### src/rtl/uart_mmio.sv
// uart_mmio: memory-mapped 8N1 UART with TX/RX byte FIFOs, baud divider and level irq.
// Define UART_LOOPBACK_EN to add CTRL bit4, which routes the TX stream into RX and holds txd high.
module uart_mmio #(
  parameter int          FIFO_DEPTH  = 8,
  parameter logic [15:0] DEFAULT_DIV = 16'd867,
  parameter int          SYNC_STAGES = 2
) (
  input  logic        clk,
  input  logic        rst_n,
  input  logic [29:0] dev_addr,
  input  logic        dev_re,
  output logic [31:0] dev_rd,
  input  logic        dev_we,
  input  logic [31:0] dev_wd,
  input  logic        rxd,
  output logic        txd,
  output logic        irq
);
  localparam int AW = $clog2(FIFO_DEPTH);
`ifdef UART_LOOPBACK_EN
  localparam int CW = 5;
`else
  localparam int CW = 4;
`endif
  localparam logic [AW:0] ONE = 1;
  typedef enum logic [1:0] {IDLE, START, DATA, STOP} state_t;
  logic [7:0] tx_mem [FIFO_DEPTH];
  logic [7:0] rx_mem [FIFO_DEPTH];
  logic [AW:0] tx_wp_q, tx_rp_q, rx_wp_q, rx_rp_q;
  logic [15:0] div_q;
  logic [CW-1:0] ctrl_q;
  logic [2:0] sticky_q;
  logic irq_q;
  state_t txs_q, txs_d, rxs_q, rxs_d;
  logic [15:0] txc_q, txc_d, rxc_q, rxc_d;
  logic [2:0] txb_q, txb_d, rxb_q, rxb_d;
  logic [7:0] txsh_q, txsh_d, rxsh_q, rxsh_d;
  logic [SYNC_STAGES-1:0] sync_q;
  logic prev_q;
  logic tx_empty, tx_full, rx_empty, rx_full, tx_idle;
  logic wr_data, wr_stat, wr_div, wr_ctrl, rx_pop, tx_push, tx_pop, rx_push, fe_set;
  logic tx_line, rx_in;
  logic [16:0] div_p1;
  logic [15:0] half_m1;
  logic [31:0] status;
  logic unused_ok;
  assign tx_empty = tx_wp_q == tx_rp_q;
  assign rx_empty = rx_wp_q == rx_rp_q;
  assign tx_full  = (tx_wp_q[AW] != tx_rp_q[AW]) && (tx_wp_q[AW-1:0] == tx_rp_q[AW-1:0]);
  assign rx_full  = (rx_wp_q[AW] != rx_rp_q[AW]) && (rx_wp_q[AW-1:0] == rx_rp_q[AW-1:0]);
  assign tx_idle  = tx_empty && txs_q == IDLE;
  assign wr_data  = dev_we && dev_addr == 30'd0;
  assign wr_stat  = dev_we && dev_addr == 30'd1;
  assign wr_div   = dev_we && dev_addr == 30'd2;
  assign wr_ctrl  = dev_we && dev_addr == 30'd3;
  assign rx_pop   = dev_re && dev_addr == 30'd0 && !rx_empty;
  assign tx_push  = wr_data && !tx_full;
  assign div_p1   = {1'b0, div_q} + 17'd1;
  assign half_m1  = div_p1[16:1] - 16'd1;
  assign unused_ok = ^{dev_wd[31:16], div_p1[0]};
  assign tx_line  = txs_q == START ? 1'b0 : txs_q == DATA ? txsh_q[0] : 1'b1;
`ifdef UART_LOOPBACK_EN
  assign rx_in = ctrl_q[4] ? tx_line : sync_q[SYNC_STAGES-1];
  assign txd   = ctrl_q[4] ? 1'b1 : tx_line;
`else
  assign rx_in = sync_q[SYNC_STAGES-1];
  assign txd   = tx_line;
`endif
  assign irq    = irq_q;
  assign status = {25'd0, sticky_q, tx_idle, tx_full, rx_full, !rx_empty};
  // Read data depends on the address only, so the bus can merge partial writes with it.
  assign dev_rd = dev_addr == 30'd0 ? {24'd0, rx_empty ? 8'h00 : rx_mem[rx_rp_q[AW-1:0]]} :
                  dev_addr == 30'd1 ? status :
                  dev_addr == 30'd2 ? {16'd0, div_q} :
                  dev_addr == 30'd3 ? 32'(ctrl_q) : 32'd0;
  always_comb begin
    txs_d = txs_q;
    txc_d = txc_q;
    txb_d = txb_q;
    txsh_d = txsh_q;
    tx_pop = 1'b0;
    if (txs_q == IDLE) begin
      if (ctrl_q[0] && !tx_empty) begin
        tx_pop = 1'b1;
        txsh_d = tx_mem[tx_rp_q[AW-1:0]];
        txc_d = div_q;
        txs_d = START;
      end
    end else if (txc_q != 16'd0) begin
      txc_d = txc_q - 16'd1;
    end else begin
      txc_d = div_q;
      case (txs_q)
        START: begin txs_d = DATA; txb_d = 3'd0; end
        DATA: begin
          txsh_d = txsh_q >> 1;
          txb_d = txb_q + 3'd1;
          txs_d = txb_q == 3'd7 ? STOP : DATA;
        end
        default: txs_d = IDLE;
      endcase
    end
  end
  // RX samples mid-bit: half a period after the falling edge, then every full period.
  always_comb begin
    rxs_d = rxs_q;
    rxc_d = rxc_q;
    rxb_d = rxb_q;
    rxsh_d = rxsh_q;
    rx_push = 1'b0;
    fe_set = 1'b0;
    if (!ctrl_q[1]) begin
      rxs_d = IDLE;
    end else if (rxs_q == IDLE) begin
      if (prev_q && !rx_in) begin
        rxs_d = START;
        rxc_d = half_m1;
      end
    end else if (rxc_q != 16'd0) begin
      rxc_d = rxc_q - 16'd1;
    end else begin
      rxc_d = div_q;
      case (rxs_q)
        START: begin rxs_d = rx_in ? IDLE : DATA; rxb_d = 3'd0; end
        DATA: begin
          rxsh_d = {rx_in, rxsh_q[7:1]};
          rxb_d = rxb_q + 3'd1;
          rxs_d = rxb_q == 3'd7 ? STOP : DATA;
        end
        default: begin rxs_d = IDLE; rx_push = rx_in; fe_set = !rx_in; end
      endcase
    end
  end
  always_ff @(posedge clk) begin
    if (tx_push) tx_mem[tx_wp_q[AW-1:0]] <= dev_wd[7:0];
    if (rx_push && !rx_full) rx_mem[rx_wp_q[AW-1:0]] <= rxsh_q;
  end
  always_ff @(posedge clk or negedge rst_n) begin
    if (!rst_n) begin
      tx_wp_q <= '0;
      tx_rp_q <= '0;
      rx_wp_q <= '0;
      rx_rp_q <= '0;
      div_q <= DEFAULT_DIV;
      ctrl_q <= '0;
      sticky_q <= '0;
      irq_q <= 1'b0;
      txs_q <= IDLE;
      txc_q <= '0;
      txb_q <= '0;
      txsh_q <= '0;
      rxs_q <= IDLE;
      rxc_q <= '0;
      rxb_q <= '0;
      rxsh_q <= '0;
      sync_q <= '1;
      prev_q <= 1'b1;
    end else begin
      tx_wp_q <= tx_push ? tx_wp_q + ONE : tx_wp_q;
      tx_rp_q <= tx_pop ? tx_rp_q + ONE : tx_rp_q;
      rx_wp_q <= rx_push && !rx_full ? rx_wp_q + ONE : rx_wp_q;
      rx_rp_q <= rx_pop ? rx_rp_q + ONE : rx_rp_q;
      div_q <= wr_div ? dev_wd[15:0] : div_q;
      ctrl_q <= wr_ctrl ? dev_wd[CW-1:0] : ctrl_q;
      sticky_q <= (sticky_q & ~(wr_stat ? dev_wd[6:4] : 3'd0)) |
                  {wr_data && tx_full, fe_set, rx_push && rx_full};
      irq_q <= (ctrl_q[2] && !rx_empty) || (ctrl_q[3] && tx_idle);
      txs_q <= txs_d;
      txc_q <= txc_d;
      txb_q <= txb_d;
      txsh_q <= txsh_d;
      rxs_q <= rxs_d;
      rxc_q <= rxc_d;
      rxb_q <= rxb_d;
      rxsh_q <= rxsh_d;
      sync_q <= {sync_q[SYNC_STAGES-2:0], rxd};
      prev_q <= rx_in;
    end
  end
endmodule
### config.mk
export PLATFORM = asap7
export DESIGN_NAME = uart_mmio
export DESIGN_NICKNAME = d
export VERILOG_FILES = /design/src/rtl/uart_mmio.sv
export SDC_FILE = /design/constraint.sdc
export NUM_CORES = 1
export LEC_CHECK = 0
export CAP_MARGIN = 5
export CORE_ASPECT_RATIO = 0.5
export CORE_MARGIN = 1
export CORE_UTILIZATION = 54
export CORNER = BC
export CTS_CLUSTER_DIAMETER = 40
export DETAILED_ROUTE_END_ITERATION = 8
export DONT_BUFFER_PORTS = 1
export MAX_ROUTING_LAYER = M5
export PLACE_DENSITY_LB_ADDON = 0.2
export SLEW_MARGIN = 10
export SYNTH_ARGS = -nofsm -noshare
export SYNTH_HDL_FRONTEND = slang
export SYNTH_SLANG_ARGS = --single-unit
### constraint.sdc
# times in ps, capacitances in fF
create_clock -name clk -period 260 [get_ports clk]
set_clock_uncertainty 10 [all_clocks]
set_input_delay 52 -clock clk [delete_from_list [all_inputs] [get_ports clk]]
set_output_delay 52 -clock clk [all_outputs]
set_load 2 [all_outputs]
; ---- Yosys cells after proc, flatten, opt, wreduce, memory -nomap -nowiden
; Memories as Yosys holds them, arrays and structs flattened.
; Cells that the tools add are included.
[totals]
n_memories = 2
mem_bits_rw = 128
elab_cells = 142
register_bits = 101
[mem_list]
columns = memory, depth, width, rd, rd_clocked_by_memory_dff, write_ports, line_no
row1 = rx_mem, 8, 8, 1, 0, 1, 28  ; logic [7:0] rx_mem [FIFO_DEPTH];
row2 = tx_mem, 8, 8, 1, 0, 1, 27  ; logic [7:0] tx_mem [FIFO_DEPTH];
[op_classes]
n_eq_ne = 20
bitwise = 7
n_addsub = 10
muxes = 46
reduce_logical = 39
[op_table]
columns = op, count
row1 = 16-bit 2-to-1 mux, 9
row2 = 30-bit by 2-bit equality test with 1-bit output (second input constant), 2
row3 = 16-bit by 1-bit subtractor with 16-bit output (second input constant), 3
row4 = 8-bit 2-to-1 mux, 5
row5 = 16-bit nonzero test, 2
row6 = 30-bit by 1-bit equality test with 1-bit output (second input constant), 1
row7 = 30-bit logical NOT, 1
row8 = 1-bit 2-to-1 mux, 18
row9 = 16-bit by 1-bit adder with 17-bit output (second input constant), 1
row10 = 1-bit logical AND, 17
row11 = 4-bit by 1-bit adder with 4-bit output (second input constant), 4
row12 = 2-bit 2-to-1 mux, 8
row13 = 3-bit case mux with 2 select lines, 2
row14 = 4-bit equality test, 2
row15 = 2-bit case mux with 2 select lines, 2
row16 = 4-bit AND reduction, 2
row17 = 3-bit by 1-bit adder with 3-bit output (second input constant), 2
row18 = 3-bit equality test, 2
row19 = 3-bit equality test (second input constant), 2
row20 = 2-bit AND reduction, 3
row21 = 3-bit AND reduction, 2
row22 = 2-bit nonzero test, 3
row23 = 1-bit logical NOT, 5
row24 = 2-bit by 1-bit equality test with 1-bit output (second input constant), 2
row25 = other kinds (15), 22

; ---- Depth between registers and ports, before layout
; Gate-level depths: netlist of the first run.
[logic_depth]
depth_word = 9
depth_mapped = 9
depth_no_buf = 6

; ---- Worst setup path after synthesis of the first run
; Ideal clock, no wire load.
[synth_timing]
path_type = input port to flip-flop
start = input port dev_addr[20]
end = register tx_wp_q[3]
path_slack_ps = -22.1
arrival_ps = 257.4
cell_stages = 8
setup_time_ps = 14.7
required_ps = 235.3
path_cell_list = OR4x1 > OR5x1 > BUFx3 > OR5x2 > OR3x1 > BUFx6f > BUFx6f > XOR2x2
[synth_between]
elab_chain_cells = 3
[synth_lines]
columns = element, line_no
row1 = start: declaration, 10  ; input logic [29:0] dev_addr,
row2 = 30-bit logical NOT, 52  ; assign wr_data = dev_we && dev_addr == 30'd0;
row3 = 1-bit logical AND, 52
row4 = 1-bit logical AND, 57  ; assign tx_push = wr_data && !tx_full;
row5 = end signal: assignment, 159  ; tx_wp_q <= tx_push ? tx_wp_q + ONE : tx_wp_q;
row6 = end: declaration, 29  ; logic [AW:0] tx_wp_q, tx_rp_q, rx_wp_q, rx_rp_q;
; No other way between the ends.
; A chain may end at the register's enable or synchronous reset.

; ---- Worst setup path in the final report of the first run
[layout_timing]
start = register rx_rp_q[0]
end = output port dev_rd[5]
[layout_between]
elab_chain_cells = 3
[layout_lines]
columns = element, line_no
row1 = start: declaration, 29
row2 = start signal: assignment, 162  ; rx_rp_q <= rx_pop ? rx_rp_q + ONE : rx_rp_q;
row3 = memory 8 x 8 bit or 4-bit equality test (tied branches), --
row4 = 8-bit 2-to-1 mux (*), 72  ; assign dev_rd = dev_addr == 30'd0 ? {24'd0, rx_empty ? 8'h00 : rx_mem[rx_rp_q[AW-1:0]]} :
row5 = 16-bit 2-to-1 mux (*), 72
row6 = end: declaration, 12  ; output logic [31:0] dev_rd,
; Every way passes the cells marked *; elsewhere a longest branch is shown, timed or not.

==> metrics, run 1 <==
status=finished with violations; failing checks=setup timing; RSZ-0062 raised after global routing=yes; gpl congestion=0.644; yosys warns=1; Yosys top cell area share=20.5%; drc violations=0; Tcrit/Tclk final=124%; # fillers=1725; Design Power=2.08 mW; Slew @ Worst Pin=226 ps; Hold Fails Final Rpt=0; Post-Syn Instances=1401; drt first pass iters=4; arrival time worst endpoint=261 ps; top cells by count, synth=NAND2x1, INVx1, DFFHQNx1; Yosys top cell by area=DFFASRHQNx1; ranking of synthesized cells by area=DFFASRHQNx1, DFFHQNx1, NAND2x1, AOI21x1, OA21x2; Crit path required time=198 ps; CTS tree=built; Syn Area/Cell=0.133 um^2; switching part of the total=26.5%; first-pass GRT wire length=6070 um; crit path max fanout=22; Row Count=48; crit start category=register; die area=428 um^2; clock transition at the registers of the reported paths=18 ps; Slew headroom=29.2%; Post-DRT Antenna Nets=0; total of max-cap violations=0; Peak VDD IR=8.46 mV; CTS root buf=BUFx8; drt total wl=3920 um; crit end category=output port; Die W=28.3 um; Placement Setup Slack=-13.9 ps; via count of the first global-routing pass=11800; initial DRC count=369; gr busiest metal=M2; I/O pin cnt=101; worst-skew pair later-pin latency=64 ps; dpl cell area=194 um^2; final max-slew violation count=0; post-synthesis cell type count=45; async set or reset register ratio after synthesis=44.1%; total global-route track usage=14.1%; port bufs=0; H-tree depth=1; GR Layer Usage M3=22.6%; clock sinks=229; #FFs+latches synth=229; Power Density=10200 mW/mm^2; Register Area=75.6 um^2; Die Span Y=15.1 um; Lkg Pwr=141 nW; Period minus WS final=323 ps; cell internal pwr=1.53 mW; combinational power share=3.0%; largest net degree at the start of global routing=102; Final WS setup=-63.4 ps; clock power share=44.8%; wire length per cell=2.35 um; Layout Nets=1610; clock buffer count from CTS=13; Final HPWL DP=2710 um; Final setup viols=8; Layout area overhead=9.12%; Setup Crit Path Kind=register to output port; GR Layer Usage M4=2.16%; M2 usage=26.1%; clk buf depth=3; area of the mapped netlist=187 um^2; multi-input logic area=95.6 um^2; register area share after synthesis=40.5%; Psw=0.551 mW; Via density=7.91; Antenna Cells=0; core region area=340 um^2; share of layout cells above drive strength 1=29.8%; design area=204 um^2; HP Class=input pin to asynchronous set/reset pin; via count=13200; fmax=3090 MHz; count leader, synth=NAND2x1; Top FF cell, synth=DFFHQNx1; part of the power in registers=52.2%; Initial Utilization=54.8%; global route overflow=0
-- routing by layer --
layer  share of wire [%]  wire, um  up-vias
M1                     -         -     4963
M2                    38      1490     7387
M3                    50      1950      758
M4                   9.5       372       99
M5                   2.5        99        0
M6                     0         0        0
M7                     0         0        -
-- metrics by stage --
| step | std cells | hold slack (ps) | TNS (ps) | utilization [%] |
|---|---|---|---|---|
| global route | 1670 | 1.24 | -502 | 59.8 |
| detailed placement | 1603 | 21.8 | -333 | 57.1 |
| finish | 1670 | 1.22 | -465 | 59.8 |
| floorplan | 1516 | 16.2 | -662 | - |
| CTS | 1665 | 1.72 | -443 | 59.6 |
| global placement | 1603 | 21.4 | -257 | 57.1 |
-- state kept, by name (all words and copies together), names as in the netlist, 8 cells and up --
register and flops:
div_q 16, tx_mem 64, txsh_q 8, txc_q 16, rxc_q 16, rx_mem 64
rxsh_q 8
-- area by class of cell --
class	count	share of cell area, %
clock inverters	7	0.566
clock buffers	14	1.87
inverters	135	2.92
well taps	121	1.73
tie cells	117	2.51
repair buffers	135	6.28
multi-input cells	912	47.0
flip-flops and latches	229	37.1
-- logic make-up (layout without fill, tap and decap cells) --
family | Yosys count | in the layout | share of synthesized area [%]
AOI/OAI and AO/OA | 394 | 394 | 23.6
xor gates and xnor gates | 43 | 43 | 3.70
other | 2 | 117 | 0.0469
and+or+nand+nor | 474 | 475 | 23.2
DFF | 229 | 229 | 40.5
buffers and inverters | 259 | 291 | 8.90
-- final timing paths --
path | from | to | slack, ps | cells after the start
min | rst_n | rx_wp_q[1] | 1 | 2
min reg2reg | sync_q[0] | sync_q[1] | 22 | 1
max in group asynchronous | rst_n | div_q[9] | 133 | 2
max reg2reg | div_q[0] | rxc_q[14] | 8 | 6
min in group clk | dev_we | ctrl_q[3] | 3 | 3
max | rx_rp_q[0] | dev_rd[5] | -63 | 7
-- repair_timing --
item	in CTS	in global routing
hold buffers	36	0
pin swaps	0	1
gates cloned	0	1
setup buffers	5	4
endpoints found under the hold margin	193	0
setup endpoints to repair	45	39
-- worst max-delay path, stage by stage, from the launching register on --
cell and delay, ps:
DFFASRHQNx1 44, BUFx10 22, BUFx12f 20, NAND2x1 5, OA211x2 27, OR3x1 25, AND3x1 15, AO221x1 27
-- layout by cell type, fill, tap and decap left out, types with 36 or more instances in the layout --
master       instances
NAND2x1            146
OR3x1               59
OA21x2             102
AND3x1             113
BUFx3               78
TIEHIx1            101
BUFx2               36
AOI21x1             93
INVx1              134
OA211x2             69
AND2x2              36
AO21x1              66
DFFASRHQNx1        101
DFFHQNx1           128
-- power groups by stage --
stage	Sequential (mW)	Clock (mW)	Combinational [mW]
3_3_place_gp	1.12	0	0.0306
6_report	1.08	0.931	0.0631
2_1_floorplan	1.12	0	0.0457
5_1_grt	1.08	0.973	0.0675
4_1_cts	1.09	0.935	0.0625
3_5_place_dp	1.12	0	0.0308
No activity file was read; power rests on OpenSTA's default activity.
==> run 2, diff against run 1 <==
--- a/config.mk
+++ b/config.mk
@@ -6,10 +6,13 @@
 export NUM_CORES = 1
 export LEC_CHECK = 0
 export CAP_MARGIN = 5
+export CELL_PAD_IN_SITES_DETAIL_PLACEMENT = 1
+export CELL_PAD_IN_SITES_GLOBAL_PLACEMENT = 1
 export CORE_ASPECT_RATIO = 0.5
 export CORE_MARGIN = 1
-export CORE_UTILIZATION = 54
+export CORE_UTILIZATION = 47
 export CORNER = BC
+export CTS_BUF_LIST = BUFx4_ASAP7_75t_R
 export CTS_CLUSTER_DIAMETER = 40
 export DETAILED_ROUTE_END_ITERATION = 8
 export DONT_BUFFER_PORTS = 1
==> run 2 against run 1 <==
Compared with the run above:
- the run still ends with setup timing unresolved
- largest power group unchanged
- global-route usage fell by 0.11 points
- die area increased by 13%
- sequential power is essentially flat
- routed wire length increased by 11%
==> metrics, run 2 (synthesized netlist as in run 1, its figures left out) <==
status=finished with violations; failing checks=setup timing; arrival time worst endpoint=275 ps (+14 ps); Crit path required time=198 ps (about the same); Final WS setup=-77.4 ps (-14.0 ps); Row Count=51 (+6.3%); first-pass GRT wire length=6790 um (+12%); # fillers=2669 (+55%); design area=209 um^2 (+2.5%); Initial Utilization=48.1% (-6.7 points); crit path max fanout=23 (+4.5%); Layout area overhead=11.9%; port bufs=0 (unchanged); H-tree depth=2 (+1); core region area=387 um^2 (+14%); placed cells=1625 (+1.4%); crit start category=register; clk buf depth=3 (unchanged); via count=13700 (+4.0%); CTS root buf=BUFx4; total global-route track usage=14.0% (-0.11 points); clock sinks=229 (unchanged); Final HPWL DP=3010 um (+11%); clock transition at the registers of the reported paths=16 ps (-3 ps); Hold Fails Final Rpt=0 (unchanged); total of max-cap violations=0 (unchanged); share of layout cells above drive strength 1=33.3% (+3.5 points); wire length per cell=2.47 um (+5.3%); WHS=5.57 ps (+4.35 ps); crit end category=output port; Placement Setup Slack=-12.2 ps (+1.64 ps); I/O pin cnt=101 (unchanged); Period minus WS final=337 ps (+14.0 ps); gpl congestion=0.630 (-2.1%); worst-skew pair later-pin latency=72 ps (+8 ps); most common cell after layout, fill and taps aside=NAND2x1; dpl cell area=196 um^2 (+0.93%); drc violations=0 (unchanged); drt first pass iters=4 (unchanged); drt total wl=4370 um (+11%); clock buffer count from CTS=39 (+26); Via density=7.77 (-1.8%); Antenna Cells=0 (unchanged); global route overflow=0 (unchanged); multi-input logic area=95.4 um^2 (-0.18%); initial DRC count=387 (+4.9%); Lkg Pwr=146 nW (+3.5%); largest net degree at the start of global routing=92 (-9.8%); HP Class=input pin to register; Layout Nets=1677 (+4.2%); final max-slew violation count=0 (unchanged); Final setup viols=9 (+1); RSZ-0062 raised after global routing=yes; via count of the first global-routing pass=12900 (+9.0%); Setup Crit Path Kind=register to output port; Die Span Y=16.1 um (+6.2%); fmax=2960 MHz (-4.2%); Power Density=10600 mW/mm^2 (+3.4%); final cell count without fillers=1768 (+5.9%); Register Area=75.6 um^2 (unchanged); most frequent cells in the layout=NAND2x1, INVx1, DFFHQNx1, AND3x1, OA21x2; Peak VDD IR=3.05 mV (-64%); Tcrit/Tclk final=130% (+5.4 points); Slew headroom=27.9% (-1.4 points); CTS tree=built; Post-DRT Antenna Nets=0 (unchanged); die area=485 um^2 (+13%); Die W=30.2 um (+6.7%); Slew @ Worst Pin=231 ps (+4.39 ps)
## run 2: final timing paths
path	startpoint	endpoint	slack, ps	cells after the start
worst max-delay path	rx_rp_q[0]	dev_rd[5]	-77	7
worst min-delay path	rxd	sync_q[0]	6	4
worst max register to register	tx_rp_q[3]	tx_mem[7][7]	-0.3	9
worst min register to register	sync_q[0]	sync_q[1]	21	1
max in group asynchronous	rst_n	div_q[9]	128	3
min in group asynchronous	rst_n	rxc_q[0]	18	3
## run 2: through the flow
step | TNS (ps) | total power, mW | util (%)
5_1_grt | -640 | 2.27 | 53.9
3_5_place_dp | -385 | 1.15 | 50.6
2_1_floorplan | -662 | 1.17 | -
6_report | -576 | 2.20 | 53.9
3_3_place_gp | -327 | 1.15 | 50.6
4_1_cts | -560 | 2.21 | 53.7
## run 2: repair_timing
action / 4_1_cts / 5_1_grt
setup buffers: 2 / 6
setup endpoints to repair: 13 / 46
hold buffers: 61 / 1
pin swaps: 1 / 2
endpoints found under the hold margin: 194 / 1
gates cloned: 1 / 1
## run 2: cell type report
type / instances / area share, %
multi-input combinational: 912 / 45.7
sequential: 229 / 36.2
timing repair buffer: 176 / 7.82
inverter: 135 / 2.84
clock buffer: 56 / 2.74
tie: 117 / 2.45
tap: 128 / 1.79
clock inverter: 15 / 0.412
## run 2: power by group
group	internal, mW	switching (mW)	total [mW]
clock network	0.526	0.522	1.05
registers	1.08	0.00383	1.09
logic	0.0175	0.0517	0.0693
total	1.63	0.578	2.20
## run 2: layer usage
layer / routed length (um) / share of wire (%) / vias to the layer above / track usage, %
M5: 127 / 2.9 / 0 / 2.12
M1: - / - / 5121 / -
M4: 324 / 7.4 / 137 / 2.20
M3: 2140 / 49 / 667 / 22.1
M7: 0 / 0 / - / -
M6: 0 / 0 / 0 / -
M2: 1770 / 41 / 7812 / 25.8
## run 2: worst max-delay path, stage by stage, from the launching register on
cell,delay [ps]
DFFASRHQNx1,44
BUFx10,22
BUFx6f,21
NAND2x1,6
OA211x2,26
OR3x1,26
AND3x1,16
AO221x1,27
==> run 3, diff against run 2 <==
--- a/config.mk
+++ b/config.mk
@@ -6,7 +6,7 @@
 export NUM_CORES = 1
 export LEC_CHECK = 0
 export CAP_MARGIN = 5
-export CELL_PAD_IN_SITES_DETAIL_PLACEMENT = 1
+export CELL_PAD_IN_SITES_DETAIL_PLACEMENT = 0
 export CELL_PAD_IN_SITES_GLOBAL_PLACEMENT = 1
 export CORE_ASPECT_RATIO = 0.5
 export CORE_MARGIN = 1
==> run 3 against run 2 <==
Compared with the run above:
- the run still ends with setup timing unresolved
- critical path depth is the same
- clock power grew 4%
- combinational power shrank 1%
- worst setup slack gained 3.8 ps
- design area shrank 0.29%
- non-clock buffer count shrank 7
- first-iteration DRC count shrank 12%
- die area is the same
- maximum frequency grew 1.1%
- largest cell class unchanged
- largest power group unchanged
- highest routed layer unchanged
==> metrics, run 3 (synthesized netlist as in run 1, its figures left out) <==
Peak VDD IR=3.14 mV (+3.0%); slowest CP cell=DFFASRHQNx1; # fillers=2024 (-24%); Psw=0.558 mW (-3.5%); final cell count without fillers=1760 (-0.45%); initial DRC count=341 (-12%); max incr delay on CP=43 ps (about the same); most frequent cells in the layout=NAND2x1, INVx1, DFFHQNx1, AND3x1, OA21x2; Antenna Cells=0 (unchanged); first-pass GRT wire length=6410 um (-5.5%); global route overflow=0 (unchanged); Period minus WS final=334 ps (-3.79 ps); Setup Crit Path Kind=register to output port; Top delay family on crit path=compound AO/OA/AOI/OAI gates; switching part of the total=24.8% (-1.4 points); fmax=3000 MHz (+1.1%); Via density=7.68 (-1.1%); worst-skew pair later-pin latency=72 ps (about the same); via count of the first global-routing pass=12300 (-4.4%); Placement Setup Slack=-12.1 ps (+0.135 ps); HP Class=input pin to register; final max-slew violation count=0 (unchanged); I/O pin cnt=101 (unchanged); Register Area=75.6 um^2 (unchanged); via count=13500 (-1.6%); Final WS setup=-73.6 ps (+3.79 ps); part of the power in registers=48.5% (-0.8 points); arrival time worst endpoint=272 ps (-4 ps); gpl congestion=0.630 (unchanged); CTS tree=built; clock transition at the registers of the reported paths=14 ps (about the same); Die Span Y=16.1 um (unchanged); Finished Core Util=53.7% (-0.16 points); largest net degree at the start of global routing=97 (+5.4%); Power Density=10800 mW/mm^2 (+2.1%); Slew headroom=17.4% (-10 points); Final HPWL DP=2820 um (-6.5%); R2R depth=7 (-2); port bufs=0 (unchanged); placed cells=1625 (unchanged); crit end category=output port; Initial Utilization=48.1% (unchanged); combinational power share=3.0% (about the same); CTS root buf=BUFx4; total of max-cap violations=0 (unchanged); core region area=387 um^2 (unchanged); Layout Nets=1670 (-0.42%); H-tree depth=2 (unchanged); clock buffer count from CTS=39 (unchanged); die area=485 um^2 (unchanged); total global-route track usage=13.2% (-0.79 points); crit path max fanout=22 (-4.3%); RSZ-0062 raised after global routing=yes; Slew @ Worst Pin=264 ps (+33.4 ps); cell internal pwr=1.69 mW (+3.7%); Final setup viols=8 (-1); Design Power=2.24 mW (+1.8%); status=finished with violations; clock power share=48.5% (+1.0 points); wire length per cell=2.33 um (-5.9%); clock sinks=229 (unchanged); most common cell after layout, fill and taps aside=NAND2x1; Lkg Pwr=144 nW (-0.89%); multi-input logic area=95.4 um^2 (about the same); Hold Fails Final Rpt=0 (unchanged); drt first pass iters=4 (unchanged); drt total wl=4090 um (-6.3%); worst hold path depth=2 (-2); CP Buf/Inv Count=2 (unchanged); WP depth=7 (unchanged); Post-DRT Antenna Nets=0 (unchanged); share of layout cells above drive strength 1=33.1% (-0.20 points); worst path cell trace=BUFx10 > BUFx6f > NAND2x1 > OA211x2 > OR3x1 > AO32x1 > AO21x1; Die W=30.2 um (unchanged); Layout area overhead=11.6%; failing checks=setup timing; Crit path required time=198 ps (about the same); drc violations=0 (unchanged); Tcrit/Tclk final=128% (-1.5 points); crit start category=register; Row Count=51 (unchanged); clk buf depth=3 (unchanged)
[run 3: cell count changes in the layout (fill, tap and decap cells not counted), sizes merged]
cell	previous run	this run
BUF	232	233
INV	150	141
[run 3: path summary, 6_finish.rpt]
path | slack [ps] | startpoint | to
min | 4 | dev_wd[0] | tx_mem[3][0]
max | -74 | rx_rp_q[0] | dev_rd[6]
min reg2reg | 18 | sync_q[0] | sync_q[1]
min in group asynchronous | 22 | rst_n | rx_wp_q[2]
max reg2reg | 9 | rxc_q[3] | rx_mem[3][2]
max in group asynchronous | 102 | rst_n | div_q[9]
[run 3: final cells by class]
cell class / count / share of cell area, %
Clock buffer: 64 / 3.14
Clock inverter: 6 / 0.161
Inverter: 135 / 2.85
Multi-Input combinational cell: 912 / 45.8
Sequential cell: 229 / 36.3
Tap cell: 128 / 1.79
Tie cell: 117 / 2.46
Timing Repair Buffer: 169 / 7.43
[run 3: layer usage]
| metal | global-route usage, % | wire length [um] |
|---|---|---|
| M4 | 2.12 | 299 |
| M2 | 25.3 | 1720 |
| M7 | - | 0 |
| M5 | 1.98 | 118 |
| M3 | 20.0 | 1960 |
| M6 | - | 0 |
[run 3: per-stage QoR]
stage / cell area, um^2 / TNS, ps / hold slack (ps)
after floorplan: 194 / -662 / 16.2
after CTS: 208 / -550 / 0.285
after global placement: 196 / -327 / 21.3
after detailed placement: 196 / -383 / 21.3
final: 208 / -562 / 3.81
after global routing: 208 / -650 / 0.0285
[run 3: power by group through the flow]
| stage | Clock, mW | Combinational [mW] | Sequential [mW] |
|---|---|---|---|
| 3_5_place_dp | 0 | 0.0309 | 1.12 |
| 2_1_floorplan | 0 | 0.0457 | 1.12 |
| 3_3_place_gp | 0 | 0.0305 | 1.12 |
| 6_report | 1.09 | 0.0683 | 1.09 |
| 5_1_grt | 1.15 | 0.0729 | 1.09 |
| 4_1_cts | 1.10 | 0.0674 | 1.09 |
[run 3: timing repair]
action,CTS,global route
pin swaps,0,2
setup endpoints to repair,13,39
hold buffers,57,1
endpoints found under the hold margin,194,1
setup buffers,4,2
gates cloned,0,1
